[src/rtl/gcd_req_arbiter.sv]
// Two-requester arbiter in front of a single shared GCD unit, with at most one request outstanding.
// Define GCD_REQ_ARBITER_RR_EN for round-robin arbitration; the default build uses fixed priority, requester 0 first.
module gcd_req_arbiter (
    input  logic        clk,
    input  logic        reset,

    input  logic        in0_val,
    output logic        in0_rdy,
    input  logic [31:0] in0_msg,

    input  logic        in1_val,
    output logic        in1_rdy,
    input  logic [31:0] in1_msg,

    output logic        out0_val,
    input  logic        out0_rdy,
    output logic [15:0] out0_msg,

    output logic        out1_val,
    input  logic        out1_rdy,
    output logic [15:0] out1_msg,

    output logic        gcd_req_val,
    input  logic        gcd_req_rdy,
    output logic [31:0] gcd_req_msg,

    input  logic        gcd_resp_val,
    output logic        gcd_resp_rdy,
    input  logic [15:0] gcd_resp_msg,

    output logic        owner,
    output logic        busy
);

    localparam logic ST_IDLE = 1'b0;
    localparam logic ST_WAIT = 1'b1;

    logic r_state;
    logic w_state_nxt;
    logic r_owner;
    logic w_owner_nxt;
    logic w_any;
    logic w_grant;

`ifdef GCD_REQ_ARBITER_RR_EN
    logic r_ptr;
    logic w_ptr_nxt;

    // A lone requester wins outright; on contention the pointer picks the winner.
    always_comb begin
        w_any   = in0_val | in1_val;
        w_grant = (in0_val && in1_val) ? r_ptr : ~in0_val;
    end

    always_ff @(posedge clk) begin
        if (reset) begin
            r_ptr <= 1'b0;
        end else begin
            r_ptr <= w_ptr_nxt;
        end
    end
`else
    // Requester 0 always wins on contention.
    always_comb begin
        w_any   = in0_val | in1_val;
        w_grant = ~in0_val;
    end
`endif

    // State register
    always_ff @(posedge clk) begin
        if (reset) begin
            r_state <= ST_IDLE;
            r_owner <= 1'b0;
        end else begin
            r_state <= w_state_nxt;
            r_owner <= w_owner_nxt;
        end
    end

    // Next state and handshake routing; everything is forced quiet while reset is high.
    always_comb begin
        w_state_nxt  = r_state;
        w_owner_nxt  = r_owner;
`ifdef GCD_REQ_ARBITER_RR_EN
        w_ptr_nxt    = r_ptr;
`endif
        in0_rdy      = 1'b0;
        in1_rdy      = 1'b0;
        gcd_req_val  = 1'b0;
        gcd_req_msg  = w_grant ? in1_msg : in0_msg;
        gcd_resp_rdy = 1'b0;
        out0_val     = 1'b0;
        out1_val     = 1'b0;
        out0_msg     = gcd_resp_msg;
        out1_msg     = gcd_resp_msg;

        if (!reset) begin
            if (r_state == ST_IDLE) begin
                if (w_any) begin
                    gcd_req_val = 1'b1;
                    if (w_grant) begin
                        in1_rdy = gcd_req_rdy;
                    end else begin
                        in0_rdy = gcd_req_rdy;
                    end
                    if (gcd_req_rdy) begin
                        w_state_nxt = ST_WAIT;
                        w_owner_nxt = w_grant;
`ifdef GCD_REQ_ARBITER_RR_EN
                        w_ptr_nxt   = ~w_grant;
`endif
                    end
                end
            end else begin
                if (r_owner) begin
                    out1_val     = gcd_resp_val;
                    gcd_resp_rdy = out1_rdy;
                end else begin
                    out0_val     = gcd_resp_val;
                    gcd_resp_rdy = out0_rdy;
                end
                if (gcd_resp_val && gcd_resp_rdy) begin
                    w_state_nxt = ST_IDLE;
                end
            end
        end
    end

    assign owner = r_owner;
    assign busy  = (r_state == ST_WAIT) && !reset;

endmodule

[config.mk]
export PLATFORM = ihp-sg13g2
export DESIGN_NAME = gcd_req_arbiter
export DESIGN_NICKNAME = d
export VERILOG_FILES = /design/src/rtl/gcd_req_arbiter.sv
export SDC_FILE = /design/constraint.sdc
export NUM_CORES = 1
export LEC_CHECK = 0
export ABC_AREA = 0
export BUFFER_PORTS_ARGS = -buffer_cell sg13g2_buf_4
export CAP_MARGIN = 20
export CORE_MARGIN = 25
export CORE_UTILIZATION = 29
export DETAILED_ROUTE_END_ITERATION = 10
export GPL_TIMING_DRIVEN = 0
export PLACE_DENSITY_LB_ADDON = 0.15
export SLEW_MARGIN = 25
export SYNTH_ARGS = -nofsm -noshare
export SYNTH_HDL_FRONTEND = slang
export SYNTH_SLANG_ARGS = --single-unit
[constraint.sdc]
create_clock -name clk -period 0.8 [get_ports clk]
set_input_delay 0.04 -clock clk [delete_from_list [all_inputs] [get_ports clk]]
set_output_delay 0.04 -clock clk [all_outputs]
set_load 0.005 [all_outputs]
# [Yosys cells after proc, flatten, opt, wreduce, memory -nomap -nowiden]
# Cells that the tools add are included.
[word_totals] ff_bits=2 input_bits=88 out_inout_bits=72 wordCells=36
[classes] n_mux=27 bitwise=3 reduce_logical=4
[ops] op="$mux 32" count=1
[ops] op="$mux 1" count=26
[ops] op="$reduce_and 3->1" count=1
[ops] op="$logic_and 1x1->1" count=2
[ops] op="$not 1->1" count=2
[ops] op="$logic_not 1->1" count=1
[ops] op="$or 1x1->1" count=1

# [Logic depth before layout (Yosys ltp)]
# Gate-level depths: netlist of the first run.
[depth] word_depth=6 mapped_depth=4 mapped_depth_nobuf=3

# [Worst setup path before layout of the first run]
# OpenSTA, ideal clock, no wires.
[synth_timing] path_type="register -> register" startpoint="reg r_owner, in the netlist owner" endpoint="reg r_state" setup_ps=126 arrival_time_ps=438 t_required_ps=674 path_slack_ps=236 path_stages_with_launch=3 n_path_buf=0 synth_period_minus_slack_ps=564 cell_sequence="dfrbpq_1 > mux2_1 > a22oi_1"
[synth_via] elab_chain_len=6
[synth_rtl] item="start: declaration" line_no="40" rtl="logic r_owner;"
[synth_rtl] item="start signal: assignment" line_no="77" rtl="r_owner <= w_owner_nxt;"
[synth_rtl] item="$mux 1" line_no="116" rtl="if (r_owner) begin"
[synth_rtl] item="$mux 1" line_no="99" rtl="if (r_state == ST_IDLE) begin"
[synth_rtl] item="$mux 1" line_no="98" rtl="if (!reset) begin"
[synth_rtl] item="$logic_and 1x1->1" line_no="123" rtl="if (gcd_resp_val && gcd_resp_rdy) begin"
[synth_rtl] item="$mux 1" line_no="123"
[synth_rtl] item="$mux 1" line_no="99"
[synth_rtl] item="end signal: assignment" line_no="76" rtl="r_state <= w_state_nxt;"
[synth_rtl] item="end: declaration" line_no="38" rtl="logic r_state;"
# Every way passes these cells. The select of a mux whose other input is x is not followed.
# A chain may end at the register's enable or synchronous reset.

# [Final worst setup path of the first run]
[layout_timing] startpoint="reg r_owner, in the netlist owner" endpoint="out gcd_resp_rdy"
[layout_via] elab_chain_len=5
[layout_rtl] item="$mux 1" line_no="116"
[layout_rtl] item="$mux 1" line_no="99"
[layout_rtl] item="$mux 1" line_no="98"
[layout_rtl] item="$mux 1" line_no="99"
[layout_rtl] item="$mux 1" line_no="98"
[layout_rtl] item="end: declaration" line_no="28" rtl="output logic gcd_resp_rdy,"
# Every way passes these cells. The select of a mux whose other input is x is not followed.

==> results.py, run 1 <==
metrics = {
    "placed_design": {
        "dpl.hpwl_um": 8040,
        "portBuffers": 142,
        "gp_congestion": 0.616,
        "pre_cts_slack_ps": 85.1,
    },
    "route": {
        "route.top_layer_used": "Metal4",
        "wl_um": 8470,
        "wl_metal4_um": 10,
        "wl_metal3_um": 3270,
        "detail-route-antenna-nets": 0,
        "first_pass_iters": 4,
        "drc_errors": 0,
        "avgRoutedWirePerCell_um": 34.6,
        "via_count": 1072,
        "metal2_length_um": 5190,
        "vias_per_cell": 4.38,
        "drt-initial-drc-count": 63,
    },
    "logic_synthesis": {
        "synth.distinct_cells": 18,
        "seq_area_frac_synth_pct": 7.42,
        "yosys-top-cells-count": "32 x buf_1, 30 x mux2_1, 4 x buf_16, 4 x inv_1, 4 x nor3_1",
        "synth_cells": 93,
        "syn_avg_cell_area_um2": 14.2,
        "synth_ff_type": "dfrbpq_1",
        "synth_top_area_share_pct": 41.2,
        "ys_ff_latch": 2,
        "yosysTopAreaCell": "mux2_1",
        "yosysMostFrequentCell": "buf_1",
        "ys_warn_count": 1,
        "synthTopCellsByArea": "mux2_1 41%, buf_1 18%, buf_16 14%, dfrbpq_1 7.4%, mux2_2 4.5%",
        "syn_area_um2": 1320,
    },
    "hold_path": {
        "hp-class": "in2reg",
        "hold_start": "reset",
        "hold_path_depth": 2,
        "whs_endpoint": "owner$_SDFFE_PP0P_",
    },
    "worst_setup_path": {
        "reg2reg_depth": 2,
        "worstSetupEndpointType": "primary output",
        "timing.rr.start": "owner$_SDFFE_PP0P_",
        "slowest_stage": "dfrbpq_1",
        "critPathRequiredTime_ps": 760,
        "crit_chain": "mux2_1 > and2_1 > buf_4",
        "rrSetupSlack_ps": 150,
        "cpPeakStageDelay_ps": 240,
        "arrival_ps": 740,
        "critical_path.top_delay_family": "flip-flops",
        "worstSetupPathType": "reg2out",
        "reg2reg_to": "r_state$_SDFF_PP0_",
        "worst_setup_path_start_kind": "flip-flop",
        "startpoint": "owner$_SDFFE_PP0P_",
        "cp_max_fo": 5,
        "path_buf_inv": 1,
        "path_depth": 3,
    },
    "sta": {
        "worst_hold_slack_ps": 87.7,
        "setup_tns_ps": 0,
        "fin_crit_ps": 776,
        "period_share_pct": 97.0,
        "hold_violations": 0,
        "timing.fmax_ghz": 1.29,
        "setup_viol": 0,
        "setup_ws_ps": 24.1,
        "worst-slew-pin-transition_ps": 225,
        "slew_viol_final": 0,
        "maxSlewHeadroom_pct": 91.0,
        "drv_fanout": 0,
        "finClkSkew_ps": 0.258,
    },
    "pwr": {
        "ir_drop_uv": 2100,
        "power.leakage_nw": 94.7,
        "p_total_w": 0.000979,
        "power_density_nw_per_um2": 282,
    },
    "global_routing": {
        "track_usage_pct": 8.02,
        "antenna_found_initial": 0,
        "grt_max_degree": 9,
        "grt_pass1_wl_um": 11200,
        "grt.overflow.total": 0,
        "grt_pass1_vias": 1184,
    },
    "cts": {
        "cts_buffer_depth": 2,
        "numCtsBuffers": 3,
        "cts_tree": "done",
        "clk_latency_ps": 130,
        "path_clk_slew_ps": 20,
        "clock_sinks": 2,
        "h-tree-depth": 1,
        "cts-root-buf": "buf_2",
        "hold_buffers": 0,
    },
    "floorplanning": {
        "ios": 160,
        "dieArea_um2": 13800,
        "die_h_um": 117,
        "nWellTaps": 0,
        "row_count": 17,
        "initial_core_util_pct": 30.8,
        "core_um2": 4290,
        "die_w_um": 117,
    },
    "cells_and_area": {
        "drive_above_1_share_pct": 64.5,
        "fin_util_pct": 81.1,
        "syn_to_final_growth_pct": 163,
        "nets": 335,
        "antenna_cells": 0,
    },
    "flow_run": {
        "drv_cap": 0,
    },
    "outcome": {
        "status": "finished clean",
    },
}
## cells in the final DEF (no fill, tap or decap), types with 2 or more instances in the layout
cell and count:
nor3_1 2, mux2_2 3, mux2_1 30, buf_16 4, tiehi 2, buf_1 38
nor3_2 2, nor2b_1 2, nand2b_1 2, buf_2 3, inv_1 4, and2_1 2
buf_4 142
## layout make-up
type	count	area, um2
Sequential cell	2	99.8
Multi-Input combinational cell	50	795
Inverter	4	21.8
Clock buffer	3	27.2
Fill cell	193	811
Timing Repair Buffer	148	2100
Buffer	36	414
Tie cell	2	14.5
## metrics by stage
stage	cells	cell area, um2
2_1_floorplan	94	1330
3_3_place_gp	236	3390
3_5_place_dp	239	3410
4_1_cts	243	3450
5_1_grt	245	3480
6_report	245	3480
## worst max-delay path by stage
stage,to,slack (ps)
floorplan,r_state$_SDFF_PP0_,240
global placement,out0_val,140
detailed placement,gcd_req_msg[18],90
CTS,out0_val,30
global route,gcd_resp_rdy,-9
finish,gcd_resp_rdy,20
## worst reg2reg max path, stage by stage (launching register included)
cell and delay [ps]:
dfrbpq_1 240, mux2_1 210, a22oi_1 80
## state kept, by name (all words and copies together) (netlist names)
| name | count |
|---|---|
| r_state | 1 |
| owner | 1 |
## report_power, final
part | internal (W) | switching (W)
clock network | 0.0000725 | 0.0000320
logic | 0.000519 | 0.000201
registers | 0.000147 | 0.00000720
total | 0.000739 | 0.000240
## metal layers
| metal | up-vias | track usage, % |
|---|---|---|
| Metal1 | 585 | - |
| Metal4 | 0 | 0 |
| Metal3 | 6 | 11.3 |
| Metal5 | - | 0 |
| Metal2 | 481 | 22.1 |
## cell families after synthesis
| group | synth area share, % |
|---|---|
| buffers and inverters | 33.0 |
| muxes | 45.7 |
| and+or+nand+nor | 11.8 |
| AOI/OAI and AO/OA | 1.51 |
| DFF | 7.42 |
| other | 0.549 |
## repair_timing
action | 4_1_cts | 5_1_grt
resized for setup | 1 | 2
setup buffers | 1 | 2
endpoints found under the setup margin | 1 | 2
No activity file was read; power rests on OpenSTA's default activity.
==> run 2, diff against run 1 <==
ABC_AREA = 1   (was 0)
CORE_UTILIZATION = 28   (was 29)
==> run 2 against run 1 <==
Compared with the run above: utilization shrank 0.92 points; clock-buffer cell count did not move; final cell count decreased by 0.41%; synthesized cell count increased by 2.2%; die area shrank 1.6%; combinational power is 3.1% lower; largest cell class unchanged; non-clock buffer count shrank 3; clock skew hardly changed; clock power barely moved; synthesized area shrank 6.0%; first-iteration DRC count down 22%.
==> results.py, run 2 <==
metrics = {
    "outcome": {
        "status": "finished clean",
    },
    "worst_setup_path": {
        "arrival_ps": 710,
        "reg2reg_to": "r_state$_SDFF_PP0_",
        "path_depth": 4,
        "reg2reg_depth": 6,
        "cpPeakStageDelay_ps": 200,
        "startpoint": "r_state$_SDFF_PP0_",
        "crit_end": "in0_rdy",
        "critPathRequiredTime_ps": 760,
        "rrSetupSlack_ps": 160,
        "cp_max_fo": 4,
        "worst_setup_path_start_kind": "flip-flop",
        "worstSetupPathType": "reg2out",
        "critical_path.top_delay_family": "flip-flops",
        "slowest_stage": "dfrbpq_1",
        "path_buf_inv": 2,
        "worstSetupEndpointType": "primary output",
        "timing.rr.start": "owner$_SDFFE_PP0P_",
        "crit_chain": "inv_2 > nand3_1 > nor2_1 > buf_4",
    },
    "route": {
        "first_pass_iters": 4,
        "vias_per_cell": 4.41,
        "wl_metal4_um": 103,
        "drt-initial-drc-count": 49,
        "drc_errors": 0,
        "metal2_length_um": 5100,
        "avgRoutedWirePerCell_um": 34.1,
        "detail-route-antenna-nets": 0,
        "wl_metal3_um": 3120,
        "wl_um": 8330,
        "via_count": 1077,
    },
    "sta": {
        "maxSlewHeadroom_pct": 91.0,
        "worst-slew-pin-transition_ps": 225,
        "period_share_pct": 93.9,
        "worst_hold_slack_ps": 121,
        "timing.fmax_ghz": 1.33,
        "drv_fanout": 0,
        "setup_viol": 0,
        "finClkSkew_ps": 0.691,
        "hold_violations": 0,
        "fin_crit_ps": 751,
        "slew_viol_final": 0,
        "setup_tns_ps": 0,
    },
    "pwr": {
        "p_total_w": 0.000956,
        "power_density_nw_per_um2": 282,
        "p_seq_share_pct": 16.2,
        "p_int_w": 0.000718,
        "clkPwrFrac_pct": 10.7,
        "ir_drop_uv": 3460,
        "net-switching-power_w": 0.000237,
        "swShare_pct": 24.8,
        "power.leakage_nw": 95.8,
        "combPwrFrac_pct": 73.1,
    },
    "cells_and_area": {
        "mostFrequentLayoutCells": "142 x buf_4, 35 x buf_1, 29 x mux2_1, 6 x nand2_1",
        "drive_above_1_share_pct": 66.0,
        "layout_commonest_cell": "buf_4",
        "syn_to_final_growth_pct": 173,
        "fin_util_pct": 80.2,
        "antenna_cells": 0,
        "fin_area_um2": 3390,
        "nets": 334,
    },
    "logic_synthesis": {
        "ys_ff_latch": 2,
        "synth.distinct_cells": 18,
        "synth_ff_type": "dfrbpq_1",
        "synth_cells": 95,
        "syn_avg_cell_area_um2": 13.1,
        "synthTopCellsByArea": "mux2_1 42%, buf_1 19%, dfrbpq_1 7.9%, buf_8 5.7%, mux2_2 4.8%",
        "seq_area_frac_synth_pct": 7.89,
        "yosys-top-cells-count": "32 x buf_1, 29 x mux2_1, 6 x nand2_1",
        "syn_area_um2": 1240,
        "ys_warn_count": 1,
        "yosysMostFrequentCell": "buf_1",
        "yosysTopAreaCell": "mux2_1",
        "synth_top_area_share_pct": 42.4,
    },
    "floorplanning": {
        "die_w_um": 117,
        "ios": 160,
        "nWellTaps": 0,
        "initial_core_util_pct": 29.4,
        "core_um2": 4230,
        "row_count": 17,
        "die_h_um": 117,
        "dieArea_um2": 13600,
    },
    "global_routing": {
        "grt.overflow.total": 0,
        "track_usage_pct": 8.09,
        "grt_pass1_vias": 1130,
        "grt_max_degree": 9,
        "grt_pass1_wl_um": 11300,
        "antenna_found_initial": 0,
    },
    "flow_run": {
        "drv_cap": 0,
    },
    "cts": {
        "numCtsBuffers": 3,
        "cts_tree": "done",
        "clk_latency_ps": 120,
        "clock_sinks": 2,
        "cts-root-buf": "buf_2",
        "cts_buffer_depth": 2,
        "hold_buffers": 0,
        "h-tree-depth": 1,
        "path_clk_slew_ps": 20,
    },
    "placed_design": {
        "place_area_um2": 3330,
        "dpl.hpwl_um": 8090,
        "gp_congestion": 0.654,
        "portBuffers": 142,
    },
    "hold_path": {
        "hp-class": "in2reg",
    },
}
-- run 2: final cells by class --
type | count | area [um2]
buffer | 36 | 348
clock buffer | 3 | 27.2
fill | 191 | 838
inverter | 4 | 23.6
multi-input combinational | 52 | 791
sequential | 2 | 99.8
tie | 2 | 14.5
timing repair buffer | 145 | 2080
-- run 2: power by group through the flow --
| stage | clock network [W] | logic, W | registers [W] |
|---|---|---|---|
| global placement | 0 | 0.000681 | 0.000153 |
| CTS | 0.000103 | 0.000705 | 0.000153 |
| floorplan | 0 | 0.000209 | 0.000152 |
| detailed placement | 0 | 0.000703 | 0.000154 |
| finish | 0.000102 | 0.000698 | 0.000155 |
| global route | 0.000112 | 0.000748 | 0.000156 |
-- run 2: worst min-delay path by stage --
stage	start	to	cells past startpoint
finish	gcd_req_rdy	r_state$_SDFF_PP0_	3
global route	gcd_req_rdy	r_state$_SDFF_PP0_	3
CTS	gcd_req_rdy	r_state$_SDFF_PP0_	3
detailed placement	gcd_resp_msg[4]	out1_msg[4]	2
global placement	gcd_resp_msg[9]	out0_msg[9]	2
floorplan	reset	in0_rdy	1
-- run 2: repair_timing --
action	CTS	global route
setup buffers	0	0
gates resized for setup	0	5
endpoints found under the setup margin	0	4
-- run 2: worst reg2reg max path, delay by kind of cell (launching register included) --
kind / cells / stage delay (ps)
buf+inv: 1 / 60
flops: 1 / 200
simple gates: 5 / 260
-- run 2: per-stage QoR --
stage / setup slack (ps) / std cells
2_1_floorplan: 240 / 96
3_3_place_gp: 189 / 238
3_5_place_dp: 88.3 / 241
4_1_cts: 4.35 / 244
5_1_grt: -1.34 / 244
6_report: 49.1 / 244
-- run 2: per-layer routing --
layer	vias up	global-route usage, %	share of wire, %
Metal3	22	11.1	37
Metal2	473	22.7	61
Metal1	582	-	-
Metal4	0	0	1.2
Metal5	-	0	0
-- run 2: kinds of logic after synthesis --
group                  synth area share, %
buffers and inverters                 29.8
other                                0.585
flip-flops                            7.89
multiplexers                          47.2
AND/OR/NAND/NOR                       14.5
==> run 3, diff against run 2 <==
PLACE_DENSITY = 0.81   (was default)
PLACE_DENSITY_LB_ADDON = default   (was 0.15)
==> run 3 against run 2 <==
Compared with the run above: non-clock buffer count grew 1; routed wire length decreased by 1.8%; total power up 1.8%; largest cell class unchanged; die area did not move; critical path type unchanged; design area down 0.43%; sequential share of layout area hardly changed.
==> results.py, run 3 (synthesized netlist as in run 2, its figures left out) <==
metrics = {
    "outcome": {
        "status": "finished clean",
    },
    "placed_design": {
        "gp_congestion": 0.637,
        "dpl.hpwl_um": 7820,
        "pre_cts_slack_ps": 80.5,
        "portBuffers": 142,
    },
    "sta": {
        "hold_violations": 0,
        "setup_ws_ps": 53.0,
        "worst-slew-pin-transition_ps": 223,
        "timing.fmax_ghz": 1.34,
        "period_share_pct": 93.4,
        "maxSlewHeadroom_pct": 91.1,
        "fin_crit_ps": 747,
        "slew_viol_final": 0,
        "setup_viol": 0,
        "setup_tns_ps": 0,
        "drv_fanout": 0,
        "rsz0062_at_grt": "yes",
        "finClkSkew_ps": 6.26,
    },
    "pwr": {
        "p_seq_share_pct": 15.9,
        "power.leakage_nw": 94.9,
        "net-switching-power_w": 0.000253,
        "swShare_pct": 26.1,
        "ir_drop_uv": 2710,
        "clkPwrFrac_pct": 12.2,
        "power_density_nw_per_um2": 288,
        "combPwrFrac_pct": 72.0,
        "p_int_w": 0.000719,
    },
    "floorplanning": {
        "dieArea_um2": 13600,
        "row_count": 17,
        "die_w_um": 117,
        "ios": 160,
        "nWellTaps": 0,
        "initial_core_util_pct": 29.4,
        "die_h_um": 117,
        "core_um2": 4230,
    },
    "worst_setup_path": {
        "arrival_ps": 710,
        "worstSetupPathType": "reg2out",
        "worst_setup_path_start_kind": "flip-flop",
        "cp_max_fo": 3,
        "critPathRequiredTime_ps": 760,
        "worstSetupEndpointType": "primary output",
    },
    "route": {
        "detail-route-antenna-nets": 0,
        "wl_um": 8180,
        "via_count": 1072,
        "first_pass_iters": 4,
        "drt-initial-drc-count": 44,
        "avgRoutedWirePerCell_um": 33.4,
        "drc_errors": 0,
        "vias_per_cell": 4.38,
    },
    "hold_path": {
        "hp-class": "in2reg",
    },
    "cts": {
        "cts-root-buf": "buf_2",
        "cts_tree": "done",
        "h-tree-depth": 1,
        "path_clk_slew_ps": 20,
        "clk_latency_ps": 140,
        "numCtsBuffers": 3,
        "hold_buffers": 0,
        "cts_buffer_depth": 2,
        "clock_sinks": 2,
    },
    "global_routing": {
        "track_usage_pct": 7.98,
        "grt_max_degree": 9,
        "grt_pass1_vias": 1148,
        "antenna_found_initial": 0,
        "grt.overflow.total": 0,
        "grt_pass1_wl_um": 11100,
    },
    "cells_and_area": {
        "seq_area_um2": 99.8,
        "fill_cells": 195,
        "drive_above_1_share_pct": 64.9,
        "antenna_cells": 0,
        "multi_input_area_um2": 769,
        "mostFrequentLayoutCells": "142 x buf_4, 36 x buf_1, 29 x mux2_1, 6 x nand2_1",
        "layout_commonest_cell": "buf_4",
        "nets": 335,
        "syn_to_final_growth_pct": 172,
    },
    "flow_run": {
        "drv_cap": 0,
    },
}
run 3: changes by cell type in the layout (fill, tap and decap cells not counted):
| cell | previous run | this run |
|---|---|---|
| nor4_1 | 0 | 2 |
| nor4_2 | 2 | 0 |
| buf_1 | 35 | 36 |
run 3: critical path, cell delays in order (launching register included):
cell	delay, ps
dfrbpq_1	200
nor3_2	140
nand2_2	80
nor2_2	60
buf_4	100
run 3: final timing paths:
| kind | from | endpoint | slack (ps) | cells after the start |
|---|---|---|---|---|
| setup / recovery | r_state$_SDFF_PP0_ | in1_rdy | 50 | 4 |
| hold / removal | gcd_req_rdy | r_state$_SDFF_PP0_ | 100 | 3 |
| setup reg to reg | r_state$_SDFF_PP0_ | owner$_SDFFE_PP0P_ | 150 | 5 |
| hold reg to reg | owner$_SDFFE_PP0P_ | owner$_SDFFE_PP0P_ | 340 | 2 |
run 3: layer usage:
layer	part of all wire [%]	up-vias	track usage, %	wire [um]
Metal1	-	587	-	-
Metal5	0	-	0	0
Metal3	46	8	13.0	3770
Metal2	53	477	19.6	4360
Metal4	0.53	0	0	43
run 3: final cells by class:
cell class | count | area share (%)
buffer | 36 | 10.3
clock buffer | 3 | 0.807
inverter | 4 | 0.699
multi-input combinational | 52 | 22.8
sequential | 2 | 2.96
tie | 2 | 0.430
timing repair buffer | 146 | 62.0
run 3: repair_timing:
item / CTS / global route
pin swaps: 0 / 1
setup buffers: 0 / 1
setup endpoints to repair: 1 / 4
resized for setup: 1 / 2
run 3: per-stage QoR:
step           cell area [um2]  instances  hold WS [ps]  utilization [%]  total power [W]
2_1_floorplan             1250         96           107                -         0.000362
3_3_place_gp              3310        238           202             78.3         0.000835
3_5_place_dp              3330        241           203             78.8         0.000854
4_1_cts                   3360        244          99.6             79.6         0.000976
5_1_grt                   3370        245           111             79.8          0.00103
6_report                  3370        245           103             79.8         0.000973
run 3: power by group through the flow:
stage	Clock [W]	Combinational, W	Sequential, W
after floorplan	0	0.000209	0.000152
after global placement	0	0.000682	0.000153
after detailed placement	0	0.000701	0.000153
after CTS	0.000119	0.000704	0.000153
after global routing	0.000129	0.000743	0.000155
final	0.000118	0.000700	0.000154
